$ cat src/rtl/uart_pkg.sv
// Shared UART definitions: receiver state encoding, frame width and the
// default bit period used by both the receiver and the planned transmitter.
package uart_pkg;

    // 100 MHz system clock, 9600 baud.
    localparam logic [15:0] CLKS_PER_BIT_DEFAULT = 16'd10417;

    localparam int UART_DATA_BITS = 8;

    typedef enum logic [2:0] {
        IDLE  = 3'd0,
        START = 3'd1,
        DATA  = 3'd2,
        STOP  = 3'd3,
        BREAK = 3'd4
    } rx_state_t;

endpackage

$ cat src/rtl/sync_2ff.sv
// Two-flop synchronizer for a single asynchronous bit. The reset value is a
// parameter so that an idle-high serial line does not look like a start bit
// while the flops are coming out of reset.
module sync_2ff #(
    parameter logic RESET_VAL = 1'b1
) (
    input  logic clk,
    input  logic rst,
    input  logic d,
    output logic q
);

    logic meta;

    // Capture the asynchronous input, then re-register it to settle metastability.
    always_ff @(posedge clk) begin
        // NOTE: clocked state uses non-blocking assignments so that q picks up the
        // old value of meta, giving two real flop stages instead of one.
        if (rst) begin
            meta <= RESET_VAL;
            q    <= RESET_VAL;
        end else begin
            meta <= d;
            q    <= meta;
        end
    end

endmodule

$ cat src/rtl/uart_rx_byte.sv
// UART 8N1 receiver, LSB first. busy is high from the validated start-bit
// midpoint to the stop-bit midpoint; the received byte is published only at
// frame end, so downstream can latch it on the falling edge of busy.
// The byte output is named data_byte because "byte" is a reserved word.
module uart_rx_byte
    import uart_pkg::*;
#(
    parameter logic [15:0] CLKS_PER_BIT = CLKS_PER_BIT_DEFAULT
) (
    input  logic                      clk,
    input  logic                      rst,
    input  logic                      rx,
    output logic                      busy,
    output logic [UART_DATA_BITS-1:0] data_byte,
    output logic                      valid,
    output logic                      ferr
);

    localparam logic [15:0] HALF_BIT  = CLKS_PER_BIT / 16'd2;
    localparam logic [15:0] HALF_LAST = HALF_BIT - 16'd1;
    localparam logic [15:0] BIT_LAST  = CLKS_PER_BIT - 16'd1;
    localparam logic [2:0]  IDX_LAST  = 3'(UART_DATA_BITS - 1);

    logic                      rx_s;
    rx_state_t                 state;
    logic [15:0]               cnt;
    logic [2:0]                idx;
    logic [UART_DATA_BITS-1:0] shift;

    sync_2ff #(
        .RESET_VAL (1'b1)
    ) u_sync (
        .clk (clk),
        .rst (rst),
        .d   (rx),
        .q   (rx_s)
    );

    // Frame sequencer: validates the start bit, samples each bit at its
    // midpoint and drives the registered handshake outputs.
    always_ff @(posedge clk) begin
        if (rst) begin
            state     <= IDLE;
            cnt       <= '0;
            idx       <= '0;
            shift     <= '0;
            busy      <= 1'b0;
            data_byte <= '0;
            valid     <= 1'b0;
            ferr      <= 1'b0;
        end else begin
            valid <= 1'b0;
            case (state)
                IDLE: begin
                    if (!rx_s) begin
                        state <= START;
                        cnt   <= '0;
                    end
                end

                START: begin
                    if (cnt == HALF_LAST) begin
                        cnt <= '0;
                        if (!rx_s) begin
                            state <= DATA;
                            busy  <= 1'b1;
                            idx   <= '0;
                        end else begin
                            // Line went back high before mid-bit: a glitch.
                            state <= IDLE;
                        end
                    end else begin
                        cnt <= cnt + 16'd1;
                    end
                end

                DATA: begin
                    if (cnt == BIT_LAST) begin
                        cnt   <= '0;
                        shift <= {rx_s, shift[UART_DATA_BITS-1:1]};
                        idx   <= idx + 3'd1;
                        if (idx == IDX_LAST) begin
                            state <= STOP;
                        end
                    end else begin
                        cnt <= cnt + 16'd1;
                    end
                end

                STOP: begin
                    if (cnt == BIT_LAST) begin
                        cnt       <= '0;
                        data_byte <= shift;
                        if (rx_s) begin
                            busy  <= 1'b0;
                            valid <= 1'b1;
                            ferr  <= 1'b0;
                            state <= IDLE;
                        end else begin
                            // Missing stop bit: hold busy until the line recovers.
                            ferr  <= 1'b1;
                            state <= BREAK;
                        end
                    end else begin
                        cnt <= cnt + 16'd1;
                    end
                end

                BREAK: begin
                    if (rx_s) begin
                        busy  <= 1'b0;
                        state <= IDLE;
                    end
                end

                default: begin
                    state <= IDLE;
                end
            endcase
        end
    end

endmodule

$ cat config.mk
export PLATFORM = ihp-sg13g2
export DESIGN_NAME = uart_rx_byte
export DESIGN_NICKNAME = d
export VERILOG_FILES = /design/src/rtl/uart_pkg.sv /design/src/rtl/sync_2ff.sv /design/src/rtl/uart_rx_byte.sv
export SDC_FILE = /design/constraint.sdc
export NUM_CORES = 1
export LEC_CHECK = 0
export ABC_AREA = 1
export BUFFER_PORTS_ARGS = -buffer_cell sg13g2_buf_2
export CELL_PAD_IN_SITES_DETAIL_PLACEMENT = 1
export CELL_PAD_IN_SITES_GLOBAL_PLACEMENT = 1
export CORE_MARGIN = 24
export CORE_UTILIZATION = 50
export DETAILED_ROUTE_END_ITERATION = 12
export PLACE_DENSITY_LB_ADDON = 0.2
export SYNTH_ARGS = -nofsm -noshare
export SYNTH_HDL_FRONTEND = slang
export SYNTH_SLANG_ARGS = --single-unit
$ cat constraint.sdc
create_clock -name clk -period 1.9 [get_ports clk]
set_input_delay 0 -clock clk [delete_from_list [all_inputs] [get_ports clk]]
set_output_delay 0 -clock clk [all_outputs]
set_load 0.03 [all_outputs]
-- After elaboration in Yosys (flattened, before gate mapping)
Cells that the tools add are included.
Widths: inputs -> output; s select.
- equality and inequality tests: 14
- reduce and logical (&&, ||, !) cells: 12
- add/sub/neg operators: 2
- muxes and demuxes: 24
- bitwise gates (word level): 2
- operators by type and width (cell ; count):
    $mux 16 ; 3
    $pmux 16 s3 ; 1
    $mux 3 ; 10
    $add 16x1->16 const B ; 1
    $eq 16x13->1 const B ; 1
    $eq 16x14->1 const B ; 1
    $pmux 3 s5 ; 1
    $ne 2x2->1 const B ; 6
    $reduce_and 4->1 ; 2
    $eq 3x2->1 const B ; 2
    $eq 3x3->1 const B ; 2
    $mux 1 ; 6
    $pmux 3 s2 ; 1
    $reduce_and 2->1 ; 3
    $reduce_and 6->1 ; 1
    $reduce_bool 3->1 ; 2
    $add 3x1->3 const B ; 1
    $eq 3x1->1 const B ; 1
    $logic_not 3->1 ; 1
    $pmux 1 s3 ; 1
    $reduce_or 3->1 ; 1
    $mux 2 ; 1
    $ne 2x1->1 const B ; 1
    $not 1->1 ; 2
    2 further kinds ; 2
- output and inout port bits: 11
- word-level logic and storage cells: 64
- bits of input ports: 3
- flip-flop bits (word level): 43

-- Depth between registers and ports, before layout
Gate-level depths: netlist (run 1).
- depth after elaboration: 4
- mapped depth: 11

-- Modules after synthesis
Synthesis (run 1) repeated with hierarchy kept, for this count alone.
- cells, all modules: 282
- area, all modules: 4171.3 µm²
- modules (own cells, without submodules) (module ; seq. area each (µm²) ; instances ; area an instance (µm²) ; cells each):
    uart_rx_byte ; 2008.5 ; 1 ; 4018.9 ; 274
    sync_2ff ; 98.0 ; 1 ; 152.4 ; 8

-- Least setup slack after synthesis (run 1)
Ideal clock, no wire load.
- path type: flip-flop to flip-flop
- start point: register state[2]
- end point: register idx[1]
- cell stages (with the launch flop): 10
- arrival: 0.942 ns
- slack: 0.840 ns
- setup time: 0.118 ns
- path buffers: 0
- cells stage by stage: dfrbpq_1 inv_8 nand2_2 nor2_2 nand3_1 nand2_2 nand2_2 nor2b_2 nor2_1 nor2_2
- longest elaborated chain between the ends: 3
- elaborated cells on any way between the ends: 8
- RTL lines (element ; RTL line ; text):
    start: declaration ; uart_rx_byte.sv:25 ; rx_state_t state;
    start signal: assignment ; uart_rx_byte.sv:43 ; state <= IDLE;
    start signal: assignment ; uart_rx_byte.sv:56 ; state <= START;
    start signal: assignment ; uart_rx_byte.sv:65 ; state <= DATA;
    $eq 3x1->1 / $eq 3x2->1 (equally long branches) ; uart_rx_byte.sv:53 ; case (state)
    $ne 2x2->1 (no source line) / $reduce_bool 2->1 (equally long branches) ; - ;
    $reduce_and 4->1 (no source line) ; - ;
    end signal: assignment ; uart_rx_byte.sv:81 ; idx <= idx + 3'd1;
    end: declaration ; uart_rx_byte.sv:27 ; logic [2:0] idx;
Several ways; a longest one is shown, not always the timed one.
A chain may end at the register's enable or synchronous reset.

-- Worst setup path after layout (run 1)
- start point: register cnt[7]
- end point: register shift[6]
- longest elaborated chain between the ends: 2
- RTL lines (element ; RTL line ; text):
    start: declaration ; uart_rx_byte.sv:26 ; logic [15:0] cnt;
    start signal: assignment ; uart_rx_byte.sv:73 ; cnt <= cnt + 16'd1;
    start signal: assignment ; uart_rx_byte.sv:86 ; cnt <= cnt + 16'd1;
    start signal: assignment ; uart_rx_byte.sv:105 ; cnt <= cnt + 16'd1;
    $eq 16x14->1 ; uart_rx_byte.sv:78 ; if (cnt == BIT_LAST) begin
    $reduce_and 2->1 (no source line) ; - ;
    end signal: assignment ; uart_rx_byte.sv:80 ; shift <= {rx_s, shift[UART_DATA_BITS-1:1]};
    end: declaration ; uart_rx_byte.sv:28 ; logic [UART_DATA_BITS-1:0] shift;
No other way between the ends.

==> impl.org, run 1 <==
** Die
- For this floorplan the total number of well-tap instances is 0.
- Starting density of the core :: 0.526
- Die H :: 139 um
- Top-level I/O count :: 14
- The die covers 19400 um^2.
- The core region is 7930 um^2.
- Floorplan die width :: 139 um
- The floorplan has 23 rows.

** Detailed routing
- Number of iterations in the first detailed-routing pass :: 4
- Using the TritonRoute via totals, the vias-per-cell ratio works out to 5.54.
- The count of nets left with antenna violations once routing finished came out at 0.
- Remaining DRCs :: 0
- Iter 0 DRT Violations :: 127
- Via count of the routed design :: 1996
- Detailed-route wire length per cell :: 21.5 um
- The final layout contains routed wiring with a total length of 7.72 mm.

** Timing
- The number of hold violations in the final report was 0.
- Counting I/O delays and the setup requirement, the final critical path takes 1.40 ns.
- Accumulated negative setup slack :: 0 ns
- Worst setup skew after layout :: 0.00718 ns
- Max frequency :: 713 MHz
- Setup repair after global routing missed its margin :: false
- Max-fanout violation count :: 0
- For the pin with the worst max-slew slack, the measured transition is 0.347 ns.
- Post-route worst setup slack :: 0.497 ns
- Setup violations remaining at the end of the flow were counted as 0.
- Slew Limit Fails :: 0
- Final critical-path share of the clock period :: 0.739
- The worst pin sits at a relative slew slack of 0.862.

** Clock network
- Number of gates given a new drive strength after cts :: 0
- The root buffer cell chosen for the clock tree is buf_4.
- Insertion delay of the later-clocked pin in the worst-skew pair :: 0.23 ns
- Number of H-tree levels :: 3
- In this run the deepest clock path goes through 2 buffers.
- Counting every sink on the clock net gives 43.
- CTS tree :: done
- Buffers inserted during clock tree synthesis total 9.
- Clock-pin slew was measured on the worst setup and hold paths at 0.05 ns.

** Cells and area
- Area of all placed cells without fillers :: 4760 um^2
- Of the cells placed in the final design, the portion with a size suffix greater than 1 is 0.147.
- The final layout contains 360 nets.
- The number of antenna diodes in the final layout is 0.
- For this run, the share of the core covered by cells in the final layout is 0.600.
- Syn-to-layout area delta :: 14.1%

** Worst setup path
- Launching instance or port of the critical path :: cnt[7]
- Startpoint of the worst-slack reg-to-reg timing path :: cnt[7]
- The setup check on the worst reg-to-reg path leaves a slack of 0.50 ns.
- Startpoint-to-endpoint class of the critical path :: register to register
- The critical path goes through nand2_2 > inv_1 > nand2_1 > nor2_1 > nand3_1 > inv_4 > buf_1 > o21ai_1 > a21oi_1.
- STA classifies the critical path endpoint as a register.
- The worst setup path is launched from a register.
- Capture point of the worst path :: shift[6]
- FF-to-FF path depth :: 9
- Critical-path maximum fanout :: 8
- The largest single stage delay on the critical path is 0.33 ns.
- Critical Path Slowest Stage Cell :: nand3_1
- Data arrives at the worst endpoint at 1.51 ns.
- Broken down by cell family, the worst path's largest delay share belongs to simple AND/OR/NAND/NOR gates.
- The worst register-to-register path ends at shift[6].
- Crit path depth :: 9
- Required arrival time at the worst endpoint :: 2.00 ns
- Buffering stage count on the worst path with inverters included :: 3

** Yosys
- In the synthesized netlist, the number of instances is 287.
- After synthesis, the netlist uses 26 different library cells.
- After synthesis the netlist holds a flip-flop and latch count of 43.
- Yosys warning total :: 1
- The share of the Yosys chip area taken by registers is 0.505.
- A synthesized cell averages 14.5 um^2.
- Cells taking the most area after synthesis :: dfrbpq_1 51%, a21oi_1 7.2%, nand2_1 6.4%
- Proportion of netlist area held by the largest area contributor :: 0.505
- Summed over all instances, the cell type with the most area after synthesis is dfrbpq_1.
- Synth Cell Area :: 4170 um^2

** Global routing
- For this run, the total global-route usage over all layers was measured as 0.0575.
- The initial antenna violation count was 0.
- Pin count of the biggest net entering global routing :: 9
- The number of global-route vias before repair is 2141.
- The total overflow left after global routing is 0.
- The first global-routing pass estimated 12.8 mm of wire.

** Pwr
- For this design the ratio of total power to cell area is 437 nW/um^2.
- Worst voltage drop across the vdd grid :: 0.00468 V
- In this run the static leakage power is 174 nW.

** Run
- Max-cap violations in this run came to 0.

** Placement
- Weighted congestion at the end of routability-driven global placement :: 0.476
- Post-DP Area :: 4570 um^2
- Input and output buffers added on the ports amount to 13.
- The HPWL after detailed placement is 6.04 mm.
- Post-Place Worst Slack :: 0.493 ns

** Worst hold path
- The worst hold path belongs to the class register to register.

** Status
- The run finished with clean final reports.
[worst min-delay path by stage]
stage	startpoint	endpoint	slack [ns]	depth (start not counted)
final	u_sync.meta	u_sync.q	0.28	1
after global routing	rx	u_sync.meta	0.30	3
after CTS	u_sync.meta	u_sync.q	0.28	1
after detailed placement	rx	u_sync.meta	0.18	2
after global placement	rx	u_sync.meta	0.17	2
after floorplan	rx	u_sync.meta	0.1	1
[Yosys cell counts, drive strengths merged]
master,instances
and2,1
a21oi,33
nor2b,2
inv,41
nand4,2
nor2,49
nor4,1
xnor2,2
nand2b,3
nand3,17
tiehi,1
o21ai,25
nand2,45
nor3,14
and3,1
buf,7
dfrbpq,43
[final cells by class]
class                   instances  area, um^2
fillers                       575        3170
flip-flops and latches         43        2110
multi-input cells             195        1710
tie cells                      43         312
inverters                      41         254
repair buffers                 24         216
clock buffers                   9         131
clock inverters                 5        27.2
[timing repair]
action                                 in CTS  in global routing
endpoints found under the hold margin       5                  0
setup buffers                               0                  0
hold buffers                                2                  0
[cell families (layout without fill, tap and decap cells)]
logic type,count (synthesis),count (layout),share of synthesized area
AOI/OAI and AO/OA,58,58,0.126
and+or+nand+nor,135,135,0.278
buffers and inverters,48,79,0.0826
DFF,43,43,0.505
other,1,43,0.00174
xor gates and xnor gates,2,2,0.00696
[cell usage in the layout (no fill, tap or decap), drive strengths merged]
| master | Yosys | final |
|---|---|---|
| buf | 7 | 31 |
| xnor2 | 2 | 2 |
| inv | 41 | 46 |
| and3 | 1 | 1 |
| nand3 | 17 | 17 |
| nand4 | 2 | 2 |
| nor4 | 1 | 1 |
| tiehi | 1 | 43 |
| nor2b | 2 | 2 |
| nand2b | 3 | 3 |
| o21ai | 25 | 25 |
| nor3 | 14 | 14 |
| nand2 | 45 | 45 |
| dlygate4sd3 | 0 | 2 |
| nor2 | 49 | 49 |
| a21oi | 33 | 33 |
| and2 | 1 | 1 |
| dfrbpq | 43 | 43 |
[through the flow]
step                      power (mW)  hold WS [ns]  cells
after floorplan                 1.61        0.0968    329
after global placement          1.69         0.168    344
after detailed placement        1.70         0.176    344
after CTS                       2.09         0.279    360
after global routing            2.19         0.296    360
final                           2.08         0.276    360
[where the power goes]
part           total [mW]  switching (mW)  internal [mW]
combinational       0.392           0.270          0.122
clock               0.390           0.208          0.182
sequential           1.30          0.0272           1.27
[flip-flops by register name, indices dropped and copies added, names as in the netlist]
register,cells
state,3
data_byte,8
valid,1
shift,8
idx,3
busy,1
u_sync.q,1
ferr,1
u_sync.meta,1
cnt,16
[worst reg2reg max path, stage by stage (launching register included)]
cell and delay (ns):
dfrbpq_1 0.25, nand2_2 0.08, inv_1 0.04, nand2_1 0.04
nor2_1 0.11, nand3_1 0.33, inv_4 0.09, buf_1 0.17
o21ai_1 0.09, a21oi_1 0.07
[metal layers]
layer,vias to the layer above,GRT usage,wire length (um),part of all wire
Metal1,1058,-,-,-
Metal3,29,0.0827,3110,0.40
Metal4,0,0,201,0.026
Metal2,909,0.156,4410,0.57
Metal5,-,0,0,0
Note: power is estimated with default switching activity, not from simulation.
==> inputs of run 2 (changes only) <==
--- a/config.mk
+++ b/config.mk
@@ -10,7 +10,7 @@
 export CELL_PAD_IN_SITES_DETAIL_PLACEMENT = 1
 export CELL_PAD_IN_SITES_GLOBAL_PLACEMENT = 1
 export CORE_MARGIN = 24
-export CORE_UTILIZATION = 50
+export CORE_UTILIZATION = 47
 export DETAILED_ROUTE_END_ITERATION = 12
 export PLACE_DENSITY_LB_ADDON = 0.2
 export SYNTH_ARGS = -nofsm -noshare
==> constraint.sdc (replaced) <==
create_clock -name clk -period 1.3 [get_ports clk]
set_input_delay 0 -clock clk [delete_from_list [all_inputs] [get_ports clk]]
set_output_delay 0 -clock clk [all_outputs]
set_load 0.03 [all_outputs]
==> run 2 against run 1 <==
  * Via count fell by 1.8%
  * Combinational power rose by 49%
  * Setup slack got worse by 0.39 ns
  * Sequential power rose by 46%
  * Worst hold slack got worse by 0.0058 ns
  * Cell count rose by 3.6%
  * First-iteration DRC count rose by 7.1%
  * Non-clock buffer count rose by 13
  * Maximum frequency rose by 18%
  * Count of clock-buffer cells in the layout did not move
==> impl.org, run 2 (same netlist as run 1, synthesis figures left out) <==
** Status
- The run finished with clean final reports.

** Worst setup path
- Delay of the slowest cell on the worst path :: 0.22 ns (-0.11 ns)
- The worst path required time was 1.39 ns (-0.61 ns).
- The critical path in this run is classified as register to register.
- In this design, the largest share of critical-path delay is due to simple AND/OR/NAND/NOR gates.
- CP arrival :: 1.29 ns (-0.22 ns)
- FF-to-FF path depth :: 8 (-1)
- Startpoint class of the critical path :: register
- Critical-path maximum fanout :: 5 (-3)
- The sum of buffers and inverters on the critical path came to 2 (-1).
- Critical Path Slowest Stage Cell :: dfrbpq_2
- Reg-to-Reg End :: cnt[7]
- Element type at the critical path end :: register
- Cells traversed along the worst timing path :: nand3_1 > nor2_2 > buf_1 > buf_1 > nand2_1 > nor2_1 > a21oi_1 > nor3_1
- Reg-to-reg setup timing slack :: 0.11 ns (-0.39 ns)
- In this design, the critical path's most frequently occurring cell is buf_1.
- Startpoint of the worst-slack reg-to-reg timing path :: cnt[0]

** Detailed routing
- Remaining number of nets flagged by the antenna check after routing :: 0 (unchanged)
- Iter 0 DRT Violations :: 136 (+7.1%)
- The final routed wirelength across all metal layers came to 7.77 mm (+0.62%).
- Routed via count divided by cell count :: 5.25 (-5.2%)
- Detailed-route wire length per cell :: 20.8 um (-2.9%)
- The total number of vias is 1960 (-1.8%).
- Remaining DRCs :: 0 (unchanged)
- Number of iterations in the first detailed-routing pass :: 4 (unchanged)

** Timing
- Slew Limit Fails :: 0 (unchanged)
- Final Hold Violating Endpoints :: 0 (unchanged)
- Max-fanout violation count :: 0 (unchanged)
- The pin slew with the least headroom to its limit came to 0.205 ns (-0.142 ns).
- Relative slew slack :: 0.918 (+0.0566)
- The worst clock skew came to 0.00943 ns (+0.00225 ns).
- Final critical-path share of the clock period :: 0.917 (+0.178)
- The maximum operating frequency came to 839 MHz (+18%).
- The worst hold-check slack came to 0.271 ns (-0.00576 ns).
- The total setup violations reported at the end of the flow came to 0 (unchanged).
- The shortest period the worst path allows is 1.19 ns (-0.212 ns).

** Global routing
- Vias in the first global route :: 2090 (-2.4%)
- All-Layer GR Usage :: 0.0569 (-0.000646)
- First-pass GRT wire length :: 12.9 mm (+0.84%)
- The largest net degree at the start of global routing is 9 (unchanged).
- Number of antenna violations at the first check in global routing :: 0 (unchanged)
- Gr ovfl total :: 0 (unchanged)

** Worst hold path
- In this run the most critical hold path is launched from u_sync.meta.
- Type of the most critical hold path :: register to register
- Hold Path Sink :: u_sync.q
- The cell depth of the worst min-delay path is 1 (unchanged).

** Placement
- The post-placement cell area came to 4650 um^2 (+1.8%).
- Port Buffer Count :: 13 (unchanged)
- Weighted congestion at the end of routability-driven global placement :: 0.455 (-4.4%)
- Half-perimeter wire length after placement :: 6.13 mm (+1.6%)
- The placed cell count came to 350 (+1.7%).

** Die
- The die outline area is 20200 um^2 (+4.2%).
- # rows :: 24 (+4.3%)
- The chip height was 142 um (+2.1%).
- The floorplan core area came to 8530 um^2 (+7.6%).
- The number of tap cells added at floorplan came to 0 (unchanged).
- The number of top-level design ports is 14 (unchanged).
- The die extent in x was 142 um (+2.1%).
- Starting density of the core :: 0.489 (-0.0374)

** Cells and area
- Syn-to-layout area delta :: 18.2%
- The register with the most flip-flops in the final layout is cnt.
- Leaving out fill and tap cells, the most frequent cell in the layout is tiehi.
- The post-route non-filler standard cell count was 373 (+3.6%).
- Post-layout nets :: 373 (+3.6%)
- Commonest cells after routing, fill and taps aside :: 43 x tiehi, 39 x inv_1, 39 x dfrbpq_1
- Max reg flops :: 16 (unchanged)
- Area of all placed cells without fillers :: 4930 um^2 (+3.6%)
- The share of cells above drive strength 1 was 0.185 (+0.0378).
- In the final layout, the registers with the most flip-flops are cnt (16), data_byte (8), shift (8).
- The antenna diode instance count is 0 (unchanged).

** Clock network
- The maximum buffer depth of the clock tree is 2 (unchanged).
- The total clock buffers created by CTS was 9 (unchanged).
- CTS tree :: done
- The number of H-tree levels is 3 (unchanged).
- Insertion delay of the later-clocked pin in the worst-skew pair :: 0.23 ns (about the same)
- Clock slew seen by the registers of the worst setup and hold paths :: 0.05 ns (about the same)
- Clock sink total :: 43 (unchanged)
- The root buffer cell chosen for the clock tree is buf_4.

** Pwr
- Overall power :: 3.06 mW (+47%)
- The worst supply voltage drop on vdd is 0.00863 V (+84%).
- The leakage power total was 201 nW (+15%).
- Ratio of total power to cell area :: 622 nW/um^2 (+42%)

** Run
- Count of max-cap constraint violations :: 0 (unchanged)
## run 2: worst max path at each step
stage,start,slack (ns),cells past startpoint,end
floorplan,state[2],0.24,9,idx[1]
global placement,cnt[0],-0.001,8,data_byte[0]
detailed placement,cnt[0],-0.08,8,data_byte[3]
CTS,cnt[0],0.03,8,cnt[5]
global route,cnt[2],-0.03,8,cnt[7]
finish,cnt[0],0.11,8,cnt[7]
## run 2: where the power goes
| part | internal (mW) | total, mW | switching [mW] |
|---|---|---|---|
| Combinational | 0.188 | 0.585 | 0.397 |
| Clock | 0.266 | 0.577 | 0.311 |
| Sequential | 1.86 | 1.90 | 0.0415 |
| Total | 2.31 | 3.06 | 0.750 |
## run 2: area by class of cell
type	instances	area, um^2
clock buffers	9	131
clock inverters	5	27.2
fillers	636	3610
inverters	41	254
multi-input cells	195	1730
flip-flops and latches	43	2110
tie cells	43	312
repair buffers	37	357
## run 2: per-layer routing
layer / wire (um) / part of all wire / vias to the layer above / track usage
Metal5: 0 / 0 / - / 0
Metal4: 229 / 0.029 / 0 / 0
Metal3: 3090 / 0.40 / 35 / 0.0811
Metal2: 4450 / 0.57 / 836 / 0.155
Metal1: - / - / 1089 / -
## run 2: repair_timing
item                                    4_1_cts  5_1_grt
endpoints found under the setup margin        9       22
endpoints found under the hold margin         5        0
resized for setup                             1       11
setup buffers                                 2        5
pin swaps                                     1        3
hold buffers                                  2        0
## run 2: per-stage QoR
| stage | utilization | setup TNS [ns] | setup slack, ns |
|---|---|---|---|
| after floorplan | - | 0 | 0.240 |
| after global placement | 0.545 | -0.00140 | -0.00106 |
| after detailed placement | 0.545 | -0.286 | -0.0809 |
| after CTS | 0.569 | 0 | 0.0300 |
| after global routing | 0.578 | -0.0277 | -0.0277 |
| final | 0.578 | 0 | 0.108 |
## run 2: worst register-to-register path, stage delays in order, from the launching register on
cell,delay (ns)
dfrbpq_2,0.22
nand3_1,0.15
nor2_2,0.10
buf_1,0.10
buf_1,0.08
nand2_1,0.07
nor2_1,0.13
a21oi_1,0.09
nor3_1,0.12
==> inputs of run 3 (changes only) <==
--- a/config.mk
+++ b/config.mk
@@ -5,12 +5,10 @@
 export SDC_FILE = /design/constraint.sdc
 export NUM_CORES = 1
 export LEC_CHECK = 0
-export ABC_AREA = 1
 export BUFFER_PORTS_ARGS = -buffer_cell sg13g2_buf_2
 export CELL_PAD_IN_SITES_DETAIL_PLACEMENT = 1
 export CELL_PAD_IN_SITES_GLOBAL_PLACEMENT = 1
-export CORE_MARGIN = 24
-export CORE_UTILIZATION = 47
+export CORE_UTILIZATION = 49
 export DETAILED_ROUTE_END_ITERATION = 12
 export PLACE_DENSITY_LB_ADDON = 0.2
 export SYNTH_ARGS = -nofsm -noshare
==> run 3 against run 2 <==
  * Register-to-register slack got worse by 0.06 ns
  * Largest power group unchanged
  * Clock skew grew 0.0024 ns
  * Worst hold slack better by 0.021 ns
  * Via count is 6.4% higher
  * Cell area rose by 5.1%
  * Synthesized cell count is 10% lower
  * Critical path depth decreased by 2
  * Setup slack worse by 0.055 ns
==> impl.org, run 3 <==
** Status
- The run finished with clean final reports.

** Placement
- Post-DP Area :: 4840 um^2 (+4.1%)
- Half-perimeter wire length after placement :: 6.42 mm (+4.6%)
- Port Buffer Count :: 13 (unchanged)
- The weighted congestion at the end of routability-driven global placement is 0.471 (+3.5%).

** Yosys
- Yosys warning total :: 1 (unchanged)
- Synth Area per Inst :: 16.7 um^2 (+15%)
- The most used flip-flop cell after synthesis is dfrbpq_1.
- The number of distinct library cells after synthesis came to 36 (+38%).
- Cells taking the most area after synthesis :: dfrbpq_1 49%, a21oi_1 4.9%, nand2_1 4.6%
- The cell area after synthesis is 4300 um^2 (+3.0%).
- The sequential share of the synthesized area is 0.490 (-0.0147).
- Top cell type by total area after synthesis :: dfrbpq_1
- Commonest cells in the synthesized netlist :: 43 x dfrbpq_1, 27 x nand2_1, 23 x a21oi_1, 15 x nor3_1, 13 x nand3_1
- The synthesis-stage register bit count is 43 (unchanged).
- The area share of the leading cell type in the synthesized netlist is 0.490 (-0.0147).
- The gate count of the mapped netlist is 257 (-10%).
- Library cell with the highest instance count after synthesis :: dfrbpq_1

** Cells and area
- The final cell area excluding filler cells is 5180 um^2 (+5.1%).
- The largest registers in the layout are cnt (16), data_byte (8), shift (8).
- Syn-to-layout area delta :: 20.6%
- The count of filler cells inserted in the layout was 591 (-7.1%).
- The share of cells above drive strength 1 was 0.154 (-0.0309).
- Diode count :: 0 (unchanged)
- Ranked by flip-flop count, first place goes to cnt.
- The sequential cell area came to 2120 um^2 (+0.17%).
- Post-layout nets :: 357 (-4.3%)
- The core occupancy in the finished layout was 0.613 (+0.0356).
- In the layout the commonest cells are 43 x tiehi, 37 x dfrbpq_1, 32 x buf_1.
- The number of flip-flops in the largest register came to 16 (unchanged).
- Most common cell after layout, fill and taps aside :: tiehi
- Area of the multi-input gates :: 2060 um^2 (+19%)

** Pwr
- The leakage power total is 188 nW (-6.5%).
- Worst voltage drop across the vdd grid :: 0.00449 V (-48%)
- Ratio of total power to cell area :: 499 nW/um^2 (-20%)

** Worst hold path
- The worst hold path belongs to the class register to register.

** Die
- Num tapcells :: 0 (unchanged)
- The chip height is 129 um (-9.5%).
- The floorplan core area is 8450 um^2 (-1.0%).
- The site row count came to 24 (unchanged).
- Starting density of the core :: 0.509 (+0.0199)
- The die extent in x came to 129 um (-9.5%).
- The die outline area came to 16500 um^2 (-18%).
- Top-level I/O count :: 14 (unchanged)

** Timing
- The ratio of final minimum period to clock period is 0.959 (+0.0426).
- The maximum operating frequency is 802 MHz (-4.4%).
- Worst setup skew after layout :: 0.0118 ns (+0.00239 ns)
- The shortest period the worst path allows is 1.25 ns (+0.0554 ns).
- Setup repair after global routing missed its margin :: true
- The number of pins with negative max-slew slack in the final report came to 0 (unchanged).
- The worst slew margin relative to its limit came to 0.910 (-0.00805).
- Worst slew pin tran :: 0.225 ns (+0.0202 ns)
- The number of hold violations in the final report was 0 (unchanged).
- The number of max-fanout violations in the final report is 0 (unchanged).
- The total setup violations reported at the end of the flow was 0 (unchanged).

** Clock network
- The clock edge transition at the registers on the reported setup and hold paths came to 0.05 ns (about the same).
- TritonCTS built the clock tree.
- Insertion delay of the later-clocked pin in the worst-skew pair :: 0.23 ns (about the same)
- Number of H-tree levels :: 3 (unchanged)
- The cell sitting at the root of the clock tree is a buf_4.
- Number of buffers added by the clock tree synthesis step :: 9 (unchanged)
- The total number of clock tree sinks was 43 (unchanged).
- The maximum buffer depth of the clock tree was 2 (unchanged).

** Global routing
- The largest net degree at the start of global routing was 9 (unchanged).
- Gr ovfl total :: 0 (unchanged)
- The wire length of the first global-routing pass is 13.4 mm (+3.9%).
- Vias in the first global route :: 2153 (+3.0%)
- All-Layer GR Usage :: 0.0728 (+0.0160)
- The initial antenna violation count was 0 (unchanged).

** Detailed routing
- Detailed-route wire length per cell :: 23.7 um (+14%)
- Number of iterations in the first detailed-routing pass :: 4 (unchanged)
- The DRC violation total after the first TritonRoute iteration is 124 (-8.8%).
- The number of nets with antenna violations after detailed routing came to 0 (unchanged).
- The detailed-route DRC error count is 0 (unchanged).
- Routed via count divided by cell count :: 5.84 (+11%)
- Via count of the routed design :: 2086 (+6.4%)
- The final routed wirelength across all metal layers was 8.46 mm (+8.9%).

** Worst setup path
- The worst setup path is captured at a register.
- STA classifies the critical path startpoint as a register.
- The worst setup path is of the register to register kind.
- Critical-path maximum fanout :: 8 (+3)
- The critical path data arrival time is 1.34 ns (+0.05 ns).
- Required arrival time at the worst endpoint :: 1.40 ns (about the same)

** Run
- The max capacitance violation total came to 0 (unchanged).
-- run 3: critical path: stages (launching register included) --
cell      delay (ns)
dfrbpq_1        0.21
or2_1           0.14
nor3_1          0.17
nand4_1         0.19
buf_4           0.15
mux2_1          0.14
nor2b_1         0.10
-- run 3: path summary, 6_finish.rpt --
path | start | to | slack [ns] | cells after the start
setup reg to reg | cnt[0] | data_byte[3] | 0.05 | 6
hold / removal | u_sync.meta | u_sync.q | 0.29 | 1
setup / recovery | cnt[0] | data_byte[3] | 0.05 | 6
hold reg to reg | u_sync.meta | u_sync.q | 0.29 | 1
-- run 3: per-layer routing --
layer | wire (um) | vias to the layer above | track usage
Metal1 | - | 1090 | -
Metal2 | 4500 | 931 | 0.187
Metal3 | 3540 | 60 | 0.113
Metal4 | 391 | 5 | 0
Metal5 | 28 | - | 0
-- run 3: cell families (layout without fill, tap and decap cells) --
logic type	count (synthesis)	count (layout)	synth area share
DFF	43	43	0.490
xor gates and xnor gates	11	11	0.0372
AOI/OAI and AO/OA	42	42	0.102
other	1	43	0.00169
muxes	8	8	0.0338
buffers and inverters	18	76	0.0342
and+or+nand+nor	134	134	0.301
-- run 3: timing repair --
action / CTS / global route
hold buffers: 2 / 0
pin swaps: 1 / 9
endpoints found under the hold margin: 4 / 0
endpoints found under the setup margin: 10 / 33
cloned: 0 / 0
setup buffers: 2 / 9
resized for setup: 1 / 14
-- run 3: cell type report --
| cell class | instances | area share |
|---|---|---|
| flip-flops and latches | 43 | 0.409 |
| tie cells | 43 | 0.0602 |
| multi-input cells | 195 | 0.398 |
| inverters | 6 | 0.00630 |
| clock inverters | 5 | 0.00525 |
| clock buffers | 9 | 0.0252 |
| repair buffers | 56 | 0.0963 |
-- run 3: report_power, final --
part / internal [mW] / switching [mW]
sequential: 1.80 / 0.00903
combinational: 0.0689 / 0.134
clock: 0.266 / 0.313
-- run 3: metrics by stage --
step / hold WS (ns) / total power, mW / setup slack [ns] / cells / TNS, ns
finish: 0.292 / 2.59 / 0.0531 / 357 / 0
global route: 0.305 / 2.67 / -0.0238 / 357 / -0.0426
CTS: 0.292 / 2.59 / 0.00225 / 348 / 0
detailed placement: 0.173 / 2.02 / -0.0264 / 330 / -0.140
global placement: 0.166 / 2.01 / 0.0116 / 330 / 0
floorplan: 0.105 / 1.95 / 0.213 / 299 / 0
